==> config.mk <==
export PLATFORM = ihp-sg13g2
export DESIGN_NAME = word_narrow_flat
export DESIGN_NICKNAME = d
export VERILOG_FILES = /design/src/rtl/word_narrow_if.sv /design/src/rtl/word_narrow.sv /design/src/flat_wrapper.sv
export SDC_FILE = /design/constraint.sdc
export NUM_CORES = 1
export LEC_CHECK = 0
export BUFFER_PORTS_ARGS = -buffer_cell sg13g2_buf_2
export CORE_MARGIN = 22
export CORE_UTILIZATION = 49
export DETAILED_ROUTE_END_ITERATION = 8
export PLACE_DENSITY = 0.77
export SLEW_MARGIN = 10
export SYNTH_ARGS = -nofsm -noshare
export SYNTH_HDL_FRONTEND = slang
export SYNTH_SLANG_ARGS = --single-unit
==> constraint.sdc <==
create_clock -name CLK -period 3.4 [get_ports CLK]
set_input_delay 0.85 -clock CLK [delete_from_list [all_inputs] [get_ports CLK]]
set_output_delay 0.85 -clock CLK [all_outputs]
set_load 0.1 [all_outputs]
==> src/rtl/word_narrow_if.sv <==
// Stream bundle for the 32->16 narrowing serializer.
// slave is the serializer's view and master is the driving/consuming side.
interface word_narrow_if;
  logic        IN_VALID;
  logic        IN_READY;
  logic [31:0] IN;
  logic        OUT_VALID;
  logic        OUT_READY;
  logic [15:0] OUT;
  logic        OUT_LAST;
  logic        OUT_FULL;
  logic [15:0] COMPACT_CNT;

  modport slave (
    input  IN_VALID, IN, OUT_READY,
    output IN_READY, OUT_VALID, OUT, OUT_LAST, OUT_FULL, COMPACT_CNT
  );

  modport master (
    output IN_VALID, IN, OUT_READY,
    input  IN_READY, OUT_VALID, OUT, OUT_LAST, OUT_FULL, COMPACT_CNT
  );
endinterface

==> src/rtl/word_narrow.sv <==
// Sends 32-bit words over a 16-bit beat stream. A sign-extended word goes out
// as one beat; any other word goes out as two beats, low half first.
module word_narrow (
  input  logic          CLK,
  input  logic          RST,
  word_narrow_if.slave  bus
);

  typedef enum logic [1:0] {
    ST_IDLE = 2'd0,
    ST_LOW  = 2'd1,
    ST_HIGH = 2'd2
  } state_t;

  state_t      state_q, state_d;
  logic [15:0] out_q,   out_d;
  logic        last_q,  last_d;
  logic        full_q,  full_d;
  logic [15:0] hi_q,    hi_d;
  logic [15:0] cnt_q,   cnt_d;

  logic out_valid;
  logic in_ready;
  logic accept;
  logic take;
  logic compact;

  assign out_valid = (state_q != ST_IDLE);
  // A last beat being taken frees the output register in the same edge.
  assign in_ready  = !out_valid || (bus.OUT_READY && last_q);
  assign accept    = bus.IN_VALID && in_ready;
  assign take      = out_valid && bus.OUT_READY;
  assign compact   = (bus.IN[31:16] == {16{bus.IN[15]}});

  always_comb begin
    state_d = state_q;
    out_d   = out_q;
    last_d  = last_q;
    full_d  = full_q;
    hi_d    = hi_q;
    cnt_d   = cnt_q;

    if (take && !full_q) begin
      cnt_d = cnt_q + 16'd1;
    end

    if (accept) begin
      state_d = ST_LOW;
      out_d   = bus.IN[15:0];
      last_d  = compact;
      full_d  = !compact;
      hi_d    = bus.IN[31:16];
    end else if (take) begin
      if (state_q == ST_LOW && full_q) begin
        state_d = ST_HIGH;
        out_d   = hi_q;
        last_d  = 1'b1;
      end else begin
        state_d = ST_IDLE;
        last_d  = 1'b0;
        full_d  = 1'b0;
      end
    end
  end

  always_ff @(posedge CLK or posedge RST) begin
    if (RST) begin
      state_q <= ST_IDLE;
      out_q   <= 16'h0000;
      last_q  <= 1'b0;
      full_q  <= 1'b0;
      hi_q    <= 16'h0000;
      cnt_q   <= 16'h0000;
    end else begin
      state_q <= state_d;
      out_q   <= out_d;
      last_q  <= last_d;
      full_q  <= full_d;
      hi_q    <= hi_d;
      cnt_q   <= cnt_d;
    end
  end

  assign bus.IN_READY    = in_ready;
  assign bus.OUT_VALID   = out_valid;
  assign bus.OUT         = out_q;
  assign bus.OUT_LAST    = last_q;
  assign bus.OUT_FULL    = full_q;
  assign bus.COMPACT_CNT = cnt_q;

endmodule
==> src/flat_wrapper.sv <==
// flat-port wrapper written by rule: the top's interface ports become plain ports
module word_narrow_flat 
  (CLK, RST, bus_IN_VALID, bus_IN, bus_OUT_READY, bus_IN_READY, bus_OUT_VALID, bus_OUT, bus_OUT_LAST, bus_OUT_FULL, bus_COMPACT_CNT);
  word_narrow_if bus_i ();
  input  logic CLK;
  input  logic RST;
  input wire logic [$bits(bus_i.IN_VALID)-1:0] bus_IN_VALID;
  input wire logic [$bits(bus_i.IN)-1:0] bus_IN;
  input wire logic [$bits(bus_i.OUT_READY)-1:0] bus_OUT_READY;
  output wire logic [$bits(bus_i.IN_READY)-1:0] bus_IN_READY;
  output wire logic [$bits(bus_i.OUT_VALID)-1:0] bus_OUT_VALID;
  output wire logic [$bits(bus_i.OUT)-1:0] bus_OUT;
  output wire logic [$bits(bus_i.OUT_LAST)-1:0] bus_OUT_LAST;
  output wire logic [$bits(bus_i.OUT_FULL)-1:0] bus_OUT_FULL;
  output wire logic [$bits(bus_i.COMPACT_CNT)-1:0] bus_COMPACT_CNT;
  assign bus_i.IN_VALID = bus_IN_VALID;
  assign bus_i.IN = bus_IN;
  assign bus_i.OUT_READY = bus_OUT_READY;
  assign bus_IN_READY = bus_i.IN_READY;
  assign bus_OUT_VALID = bus_i.OUT_VALID;
  assign bus_OUT = bus_i.OUT;
  assign bus_OUT_LAST = bus_i.OUT_LAST;
  assign bus_OUT_FULL = bus_i.OUT_FULL;
  assign bus_COMPACT_CNT = bus_i.COMPACT_CNT;
  word_narrow u_core (.CLK(CLK), .RST(RST), .bus(bus_i));
endmodule
* Word level (Yosys, flattened, before mapping) *
Cells that the tools add are included.

operators by class
  eq/ne operators = 3
  $add $sub $neg = 1
  reductions and logical operators = 14
  multiplexer cells = 12

operators with widths
  operator                                                               count
  16-bit two-way mux                                                     3
  16-bit by 1-bit adder with 16-bit output, second input constant        1
  16-bit equality test                                                   1
  1-bit two-way mux                                                      6
  2-bit two-way mux                                                      3
  2-bit nonzero test                                                     3
  1-bit logical AND                                                      5
  2-bit AND reduction                                                    2
  1-bit logical NOT                                                      3
  2-bit by 1-bit equality test with 1-bit output, second input constant  1
  2-bit by 1-bit != test with 1-bit output, second input constant        1
  1-bit logical OR                                                       1

word-level totals
  register bits after elaboration = 52
  word-level logic and storage cells = 36
  bits of input ports = 36

* Depth between registers and ports, before layout *
Gate-level depths: netlist of the first run.

  word-level depth = 6
  depth in mapped cells = 6

* Worst setup path after synthesis of the first run *
Ideal clock, no wire load.

  kind = input to output
  start point = in bus_OUT_READY
  end point = out bus_IN_READY
  required time = 2.550 ns
  path buffers = 0
  arrival = 1.267 ns
  stages on the path = 2
  setup slack = 1.283 ns
  cell sequence = and2_1 > or2_1

between the ends
  cells in the longest elaborated chain, start to end = 2

ends and longest elaborated chain
  element            RTL line            source
  from (decl)        flat_wrapper.sv:9   input wire logic [$bits(bus_i.OUT_READY)-1:0] bus_OUT_READY;
  1-bit logical AND  word_narrow.sv:30   assign in_ready = !out_valid || (bus.OUT_READY && last_q);
  1-bit logical OR   word_narrow.sv:30
  to (decl)          flat_wrapper.sv:10  output wire logic [$bits(bus_i.IN_READY)-1:0] bus_IN_READY;

No other way between the ends.

* Worst setup path in the final report of the first run *
Ends and elaborated chain as after synthesis.

==> results_dict.tcl, run 1 <==
set metrics [dict create \
    wl_per_cell_microns 27.42 \
    first_pass_iters 4 \
    grt_usage 0.05531 \
    maxCapViolCount 0 \
    synth_seq_cells 52 \
    synth_most_common_cell "dfrbpq_1" \
    drtAntennaViolNets 0 \
    outcome "completed" \
    relSlewSlack 0.8714 \
    core_sq_mm 0.008491 \
    hold_buffers 0 \
    drc 0 \
    ys_top_cells_by_count "52 x dfrbpq_1, 48 x mux2_1, 12 x xnor2_1, 9 x nand4_1, 8 x o21ai_1" \
    max_stage_delay_ns 0.21 \
    synth_cell_type_count 26 \
    tightest_slew_ns 0.3224 \
    final-max-slew-violation-count 0 \
    cts.sinks 52 \
    final-hold-violation-count 0 \
    post_cts_resized 0 \
    synth_area_sq_mm 0.004335 \
    rr_worst_depth 6 \
    grtUsagemetal2 0.1373 \
    final_util 0.6094 \
    r2r_slack_ns 1.92 \
    powerDensity_mw_per_mm2 496.6 \
    cts.reportedPaths.clkPinSlew_ns 0.05 \
    grt_pass1_wl_microns 11500 \
    min_to "u_core.bus.COMPACT_CNT[15]" \
    setup_tns_ns 0 \
    startpoint_type "primary input" \
    cts-root-buf "buf_4" \
    cts_buffers 9 \
    nWellTaps 0 \
    crit_top_cell "buf_2" \
    post-dp-hpwl_microns 6431 \
    path_cells "buf_2 > and2_1 > or2_1 > buf_2" \
    vias_per_cell 5.743 \
    hold_start "u_core.bus.COMPACT_CNT[15]" \
    drv_fanout 0 \
    grt.busiest_layer "Metal2" \
    crit_path_end_kind "output pin" \
    grt_use_metal3 0.08970 \
    synth_area_leaders "dfrbpq_1 59%, mux2_1 20%, xnor2_1 4.0%" \
    synth_area_leader_cell "dfrbpq_1" \
    synth-seq-area-share 0.5877 \
    cp_num_cells 4 \
    fmax_mhz 467.6 \
    die_x_microns 138.1 \
    fin_skew_ns 0.005341 \
    port_buffers 71 \
    grt-ovfl-total 0 \
    r2r_start "u_core.state_q[0]" \
    dieArea_sq_mm 0.01906 \
    htreeDepth 3 \
    synthFlopType "dfrbpq_1" \
    rows 24 \
    setup_viol 0 \
    vias 1608 \
    worstPathRequired_ns 2.55 \
    first_iter_violations 70 \
    ios 72 \
    finalWirelength_microns 7678 \
    synth_top_area_frac 0.5877 \
    crit_family "buffers and inverters" \
    clk_latency_ns 0.22 \
    path_class "in2out" \
    start_util 0.5105 \
    grt_start_max_net_pins 9 \
    hold_depth 1 \
    arrival_ns 1.29 \
    layout-drive-gt1-share 0.2964 \
    die_h_microns 138.1 \
    cts_tree "built" \
    place.gp.congestion 0.5474 \
    crit_path_max_fanout 2 \
    critPathSlowestCell "buf_2" \
    nets 314 \
    syn_area_per_cell_sq_um 23.18 \
    min_path_type "reg2reg" \
    leakagePower_nw 239.3 \
    clk_path_buf_depth 2 \
    postCtsSetupRepairBufs 0 \
    syn_inst 187 \
    rsz0062_at_grt "false" \
    period_minus_slack_ns 2.139 \
    min_period_over_period 0.6290 \
    cp_num_buf_inv 2 \
    grt_pass1_vias 1749 \
    diodes 0 \
    peakVddDrop_mv 5.413 \
    synth_fp_nets 223 \
    antenna_found_initial 0 \
    grt_use_metal4 0 \
    r2r-end "u_core.bus.OUT[1]" \
    synth_warnings 1 \
    syn2layout_area_growth_pct 19.38 \
]
## worst max path at each step
| stage | from | end | slack, ns |
|---|---|---|---|
| after detailed placement | bus_OUT_READY | bus_IN_READY | 1.26 |
| after CTS | bus_OUT_READY | bus_IN_READY | 1.25 |
| after floorplan | bus_OUT_READY | bus_IN_READY | 1.28 |
| final | bus_OUT_READY | bus_IN_READY | 1.26 |
| after global placement | bus_OUT_READY | bus_IN_READY | 1.25 |
| after global routing | bus_OUT_READY | bus_IN_READY | 1.23 |
## layout by cell type, fill, tap and decap left out, drive strengths merged, types with 7 or more instances in the layout
cell	netlist	layout
inv	7	11
buf	6	95
nand2	7	7
nand4	9	9
xnor2	12	12
mux2	48	48
o21ai	8	8
dfrbpq	52	52
## metal layers
metal,routed length [microns],vias up,share of wire
Metal1,-,896,-
Metal4,86,2,0.011
Metal3,3485,17,0.45
Metal5,6,-,0.00078
Metal2,4099,693,0.53
## kinds of logic after synthesis
group,share of synthesized area
buffers and inverters,0.02428
AND/OR/NAND/NOR,0.09502
XOR/XNOR,0.05358
flip-flops,0.5877
multiplexers,0.2009
AO/OA/AOI/OAI,0.03850
## worst register-to-register path, stage by stage (launching register included)
cell and delay (ns):
dfrbpq_1 0.24, nor2_2 0.09, o21ai_1 0.26, buf_1 0.22, buf_1 0.24, mux2_1 0.21
mux2_1 0.11
## report_power, final
| group | switching (mW) | internal [mW] | total, mW |
|---|---|---|---|
| logic | 0.711 | 0.375 | 1.09 |
| clock network | 0.122 | 0.101 | 0.223 |
| registers | 0.0995 | 1.16 | 1.26 |
## sequential cells by signal, summed over array words and instances, names as in the netlist
register,flops
u_core.bus.OUT_LAST,1
u_core.bus.OUT_FULL,1
u_core.bus.COMPACT_CNT,16
u_core.hi_q,16
u_core.bus.OUT,16
u_core.state_q,2
## through the flow
step | hold slack (ns) | worst slack, ns | total power, mW | instance area (sq um) | cells
2_1_floorplan | 0.2992 | 1.283 | 2.162 | 4335 | 187
3_3_place_gp | 0.2654 | 1.251 | 2.356 | 5022 | 267
3_5_place_dp | 0.2753 | 1.257 | 2.374 | 5022 | 267
4_1_cts | 0.2893 | 1.250 | 2.594 | 5175 | 280
5_1_grt | 0.3099 | 1.233 | 2.672 | 5175 | 280
6_report | 0.2817 | 1.261 | 2.569 | 5175 | 280
## area by class of cell
type / count / area, sq um
sequential: 52 / 2547
inverter: 7 / 39.92
clock buffer: 9 / 130.6
timing repair buffer: 86 / 753.0
multi-input combinational: 122 / 1682
clock inverter: 4 / 21.77
fill: 431 / 3317
Power figures use the tool's default switching activity.
==> run 2, diff against run 1 <==
Settings changed: ABC_AREA from default to 1, PLACE_DENSITY 0.77 to 0.76.
Clock period 3.4 ns to 2.2 ns, I/O delays scaled along.
==> run 2 against run 1 <==
Routed wire length increased by 5.2%. Flip-flop and latch count unchanged. Global-route usage increased by 0.40 points. First-iteration DRC count decreased by 7.1%. Critical path depth decreased by 1. Largest power group unchanged. Critical path type unchanged.
==> results_dict.tcl, run 2 <==
set metrics [dict create \
    outcome "completed" \
    clk_latency_ns 0.23 \
    cts.reportedPaths.clkPinSlew_ns 0.05 \
    synth-seq-area-share 0.5814 \
    first_pass_iters 4 \
    wl_per_cell_microns 23.63 \
    peakVddDrop_mv 5.898 \
    startpoint_type "primary input" \
    fmax_mhz 666.1 \
    worstPathRequired_ns 1.65 \
    synth_cell_type_count 26 \
    nFillCells 464 \
    synth_top_area_frac 0.5814 \
    tightest_slew_ns 0.2315 \
    hold_slack_ns 0.2977 \
    final-hold-violation-count 0 \
    setup_tns_ns 0 \
    period_minus_slack_ns 1.501 \
    grt.busiest_layer "Metal2" \
    finalWirelength_microns 8081 \
    grt_use_metal3 0.1016 \
    synth_area_leaders "dfrbpq_1 58%, o21ai_1 7.2%, mux2_1 6.6%" \
    grt_pass1_vias 2018 \
    layout.cells.most_common_list "71 x buf_2, 53 x inv_1, 52 x dfrbpq_1" \
    htreeDepth 3 \
    grt_pass1_wl_microns 12640 \
    grt_start_max_net_pins 9 \
    path_cells "buf_2 > a21o_2 > buf_2" \
    fin_area_sq_mm 0.005224 \
    ios 72 \
    ys_top_cells_by_count "52 x dfrbpq_1, 49 x inv_1, 35 x o21ai_1, 24 x nand2_1, 16 x mux2_1" \
    grt_usage 0.05934 \
    syn_inst 248 \
    final_common_cell "buf_2" \
    clk_path_buf_depth 2 \
    powerDensity_mw_per_mm2 709.9 \
    synthFlopType "dfrbpq_1" \
    diodes 0 \
    rsz0062_at_grt "false" \
    core_sq_mm 0.008535 \
    synth_area_leader_cell "dfrbpq_1" \
    synth_area_sq_mm 0.004382 \
    min_path_type "reg2reg" \
    crit_top_cell "buf_2" \
    fin_skew_ns 0.005221 \
    syn_area_per_cell_sq_um 17.67 \
    dieArea_sq_mm 0.01920 \
    drv_fanout 0 \
    post-dp-hpwl_microns 6688 \
    die_h_microns 138.6 \
    cts_tree "built" \
    cts_buffers 9 \
    final-max-slew-violation-count 0 \
    multi_input_area_sq_mm 0.001482 \
    post_cts_resized 0 \
    arrival_ns 0.95 \
    vias_per_cell 5.354 \
    place.gp.congestion 0.5504 \
    postCtsSetupRepairBufs 0 \
    nWellTaps 0 \
    cts-root-buf "buf_4" \
    critPathSlowestCell "buf_2" \
    crit_path_end_kind "output pin" \
    path_class "in2out" \
    setup_viol 0 \
    synth_fp_nets 284 \
    crit_path_max_fanout 3 \
    relSlewSlack 0.9077 \
    hold_buffers 0 \
    synth_most_common_cell "dfrbpq_1" \
    drtAntennaViolNets 0 \
    leakagePower_nw 232.5 \
    rows 24 \
    grtUsagemetal2 0.1401 \
    antenna_found_initial 0 \
    grt-ovfl-total 0 \
    die_x_microns 138.6 \
    first_iter_violations 65 \
    max_stage_delay_ns 0.20 \
    port_buffers 71 \
    syn2layout_area_growth_pct 19.21 \
    cts.sinks 52 \
    placed_area_sq_mm 0.005071 \
    drc 0 \
    start_util 0.5134 \
    nets 376 \
    maxCapViolCount 0 \
    layout-drive-gt1-share 0.2661 \
    min_period_over_period 0.6824 \
    grt_use_metal4 0 \
    vias 1831 \
    regArea_sq_mm 0.002547 \
    synth_warnings 1 \
    synth_seq_cells 52 \
]
-- run 2: changes by cell type in the layout (fill, tap and decap cells not counted), sizes merged, moves of 3 or more --
cell,delta
a21oi,+6
mux2,-32
nor3,+5
inv,+43
and2,-3
nor2,+4
nand4,-4
nor2b,+5
nand2,+20
o21ai,+27
a21o,-3
-- run 2: layout make-up --
cell class,instances,area share
Sequential cell,52,0.4877
Clock buffer,9,0.02501
Multi-Input combinational cell,139,0.2838
Timing Repair Buffer,88,0.1469
Clock inverter,4,0.004168
Inverter,50,0.05245
-- run 2: cell families (layout without fill, tap and decap cells) --
logic type | count (synthesis) | count (layout) | synth area share
buffers and inverters | 57 | 151 | 0.08033
multiplexers | 16 | 16 | 0.06625
flip-flops | 52 | 52 | 0.5814
AO/OA/AOI/OAI | 44 | 44 | 0.09358
XOR/XNOR | 13 | 13 | 0.04306
AND/OR/NAND/NOR | 66 | 66 | 0.1354
-- run 2: final timing paths --
check                                  startpoint                end  slack [ns]  cells after the start
worst max-delay path                bus_OUT_READY       bus_IN_READY        0.70                      3
worst min-delay path               u_core.hi_q[8]     u_core.hi_q[8]        0.30                      2
min in group asynchronous                     RST  u_core.bus.OUT[6]        0.59                      2
max in group asynchronous                     RST     u_core.hi_q[0]        1.07                      4
worst min register to register     u_core.hi_q[8]     u_core.hi_q[8]        0.30                      2
worst max register to register  u_core.state_q[1]  u_core.bus.OUT[0]        0.93                      6
-- run 2: metal layers --
layer | up-vias | wire, microns
Metal1 | 1032 | -
Metal2 | 778 | 4030
Metal3 | 21 | 3953
Metal4 | 0 | 97
Metal5 | - | 0
-- run 2: worst max-delay path, delay by kind of cell --
kind,cells,cell delay (ns)
buffers and inverters,2,0.27
AOI/OAI and AO/OA,1,0.14
-- run 2: through the flow --
stage / instances / worst slack, ns / power, mW / utilization
after detailed placement: 329 / 0.5390 / 3.395 / 0.5942
after global routing: 342 / 0.6837 / 3.876 / 0.6120
final: 342 / 0.6986 / 3.708 / 0.6120
after floorplan: 248 / 0.5320 / 3.085 / -
after global placement: 329 / 0.6130 / 3.374 / 0.5942
after CTS: 342 / 0.6940 / 3.740 / 0.6120
-- run 2: where the power goes --
part	switching [mW]	internal [mW]	total, mW
Combinational	1.10	0.388	1.49
Clock	0.191	0.156	0.348
Sequential	0.115	1.75	1.87
Total	1.41	2.30	3.71
==> run 3, diff against run 2 <==
Settings changed: CORE_UTILIZATION 49 to 47, PLACE_DENSITY 0.76 to 0.77.
Clock period 2.2 ns to 1.3 ns, I/O delays scaled along.
==> run 3 against run 2 <==
Sequential share of layout area down 1.2 points. Flip-flop and latch count did not move. Clock power rose by 82%. First-iteration DRC count rose by 97%. Non-clock buffer count rose by 12. Cell area grew 3.1%. Critical path type is now reg2out.
==> results_dict.tcl, run 3 (synthesis gave the netlist of run 2 again) <==
set metrics [dict create \
    fin_skew_ns 0.006057 \
    maxCapViolCount 0 \
    outcome "completed" \
    cts_buffers 9 \
    setup_viol 0 \
    vias 1888 \
    clk_latency_ns 0.24 \
    die_h_microns 140.6 \
    nets 388 \
    cp_num_buf_inv 1 \
    rr_worst_depth 8 \
    placed_area_sq_mm 0.005196 \
    tightest_slew_ns 0.2381 \
    nFillCells 495 \
    antenna_found_initial 0 \
    final-max-slew-violation-count 0 \
    drc 0 \
    vias_per_cell 5.289 \
    leakagePower_nw 257.1 \
    startpoint_type "register" \
    diodes 0 \
    start_util 0.4830 \
    grt_usage 0.06003 \
    critPathSlowestCell "buf_2" \
    final-hold-violation-count 0 \
    crit_path_end_kind "output pin" \
    die_x_microns 140.6 \
    dieArea_sq_mm 0.01976 \
    layout.cells.most_common_list "75 x buf_2, 52 x inv_1, 45 x dfrbpq_1" \
    cts.reportedPaths.clkPinSlew_ns 0.05 \
    grt-ovfl-total 0 \
    crit_path_max_fanout 4 \
    layout.cells.non_filler 357 \
    final_common_cell "buf_2" \
    cts_tree "built" \
    nWellTaps 0 \
    crit_family "buffers and inverters" \
    worstPathRequired_ns 0.98 \
    metal4_wirelength_microns 141 \
    hold_depth 2 \
    post-dp-hpwl_microns 6964 \
    cts-root-buf "buf_4" \
    wl_metal2_microns 4498 \
    path_cells "nor2_2 > a21o_2 > buf_2" \
    layout-drive-gt1-share 0.2969 \
    finalWirelength_microns 8384 \
    drv_fanout 0 \
    peakVddDrop_mv 14.86 \
    dr_wl_metal3_microns 3744 \
    grt_pass1_wl_microns 12920 \
    hold_slack_ns 0.2356 \
    drtAntennaViolNets 0 \
    powerDensity_mw_per_mm2 1191 \
    first_iter_violations 128 \
    arrival_ns 0.86 \
    port_buffers 71 \
    wl_per_cell_microns 23.48 \
    dp.cells 340 \
    place.gp.congestion 0.5397 \
    syn2layout_area_growth_pct 22.90 \
    max_stage_delay_ns 0.23 \
    dp_slack_ns 0.02581 \
    grt_pass1_vias 2029 \
    multi_input_area_sq_mm 0.001490 \
    ios 72 \
    relSlewSlack 0.9050 \
    hold_buffers 0 \
    setup_ws_ns 0.1136 \
    cts.sinks 52 \
    path_class "reg2out" \
    hold_start "bus_OUT_READY" \
    r2r_start "u_core.bus.COMPACT_CNT[0]" \
    min_period_over_period 0.9126 \
    min_path_type "in2reg" \
    rows 25 \
    clk_path_buf_depth 2 \
    regArea_sq_mm 0.002560 \
    grt_start_max_net_pins 9 \
    min_to "u_core.state_q[0]" \
    first_pass_iters 4 \
    r2r_slack_ns 0.14 \
    rsz0062_at_grt "false" \
    fmax_mhz 842.9 \
    fin_area_sq_mm 0.005385 \
    htreeDepth 3 \
    period_minus_slack_ns 1.186 \
    core_sq_mm 0.009072 \
    r2r-end "u_core.bus.COMPACT_CNT[15]" \
]
[run 3: changes by cell type in the layout (fill, tap and decap cells not counted), moves of 4 or more]
cell | before | now
buf_1 | 17 | 26
dfrbpq_2 | 0 | 7
dfrbpq_1 | 52 | 45
buf_2 | 71 | 75
[run 3: final cells by class]
class,instances,area share
multi-input combinational,139,0.2766
inverter,50,0.05121
sequential,52,0.4754
timing repair buffer,100,0.1644
clock buffer,12,0.02830
clock inverter,4,0.004043
[run 3: how the worst max path moves through the flow]
stage	slack, ns	to	from	cells after the start
floorplan	-0.11	u_core.bus.OUT[0]	u_core.bus.OUT_LAST	6
global placement	0.1	u_core.bus.OUT_LAST	bus_IN[23]	9
detailed placement	0.03	u_core.bus.COMPACT_CNT[12]	bus_OUT_READY	8
CTS	0.1	bus_IN_READY	u_core.state_q[1]	3
global route	0.003	u_core.bus.COMPACT_CNT[15]	u_core.bus.COMPACT_CNT[0]	8
finish	0.11	bus_IN_READY	u_core.state_q[1]	3
[run 3: per-stage QoR]
| step | util | TNS, ns | total power, mW |
|---|---|---|---|
| floorplan | - | -1.073 | 5.235 |
| detailed placement | 0.5728 | 0 | 5.834 |
| global route | 0.5936 | 0 | 6.689 |
| CTS | 0.5920 | 0 | 6.465 |
| global placement | 0.5728 | 0 | 5.782 |
| finish | 0.5936 | 0 | 6.416 |
[run 3: routing by layer]
| metal | share of wire | GRT usage | vias to the layer above |
|---|---|---|---|
| Metal5 | 0 | 0 | - |
| Metal4 | 0.017 | 0 | 0 |
| Metal3 | 0.45 | 0.09544 | 28 |
| Metal2 | 0.54 | 0.1516 | 807 |
| Metal1 | - | - | 1053 |
[run 3: where the power goes]
| part | total (mW) | internal, mW | switching [mW] |
|---|---|---|---|
| combinational | 2.60 | 0.707 | 1.90 |
| clock | 0.632 | 0.290 | 0.341 |
| sequential | 3.18 | 2.98 | 0.200 |
| total | 6.42 | 3.98 | 2.44 |
[run 3: what timing repair did]
action / in CTS / in global routing
resized for setup: 0 / 1
setup buffers: 0 / 1
setup endpoints to repair: 0 / 2
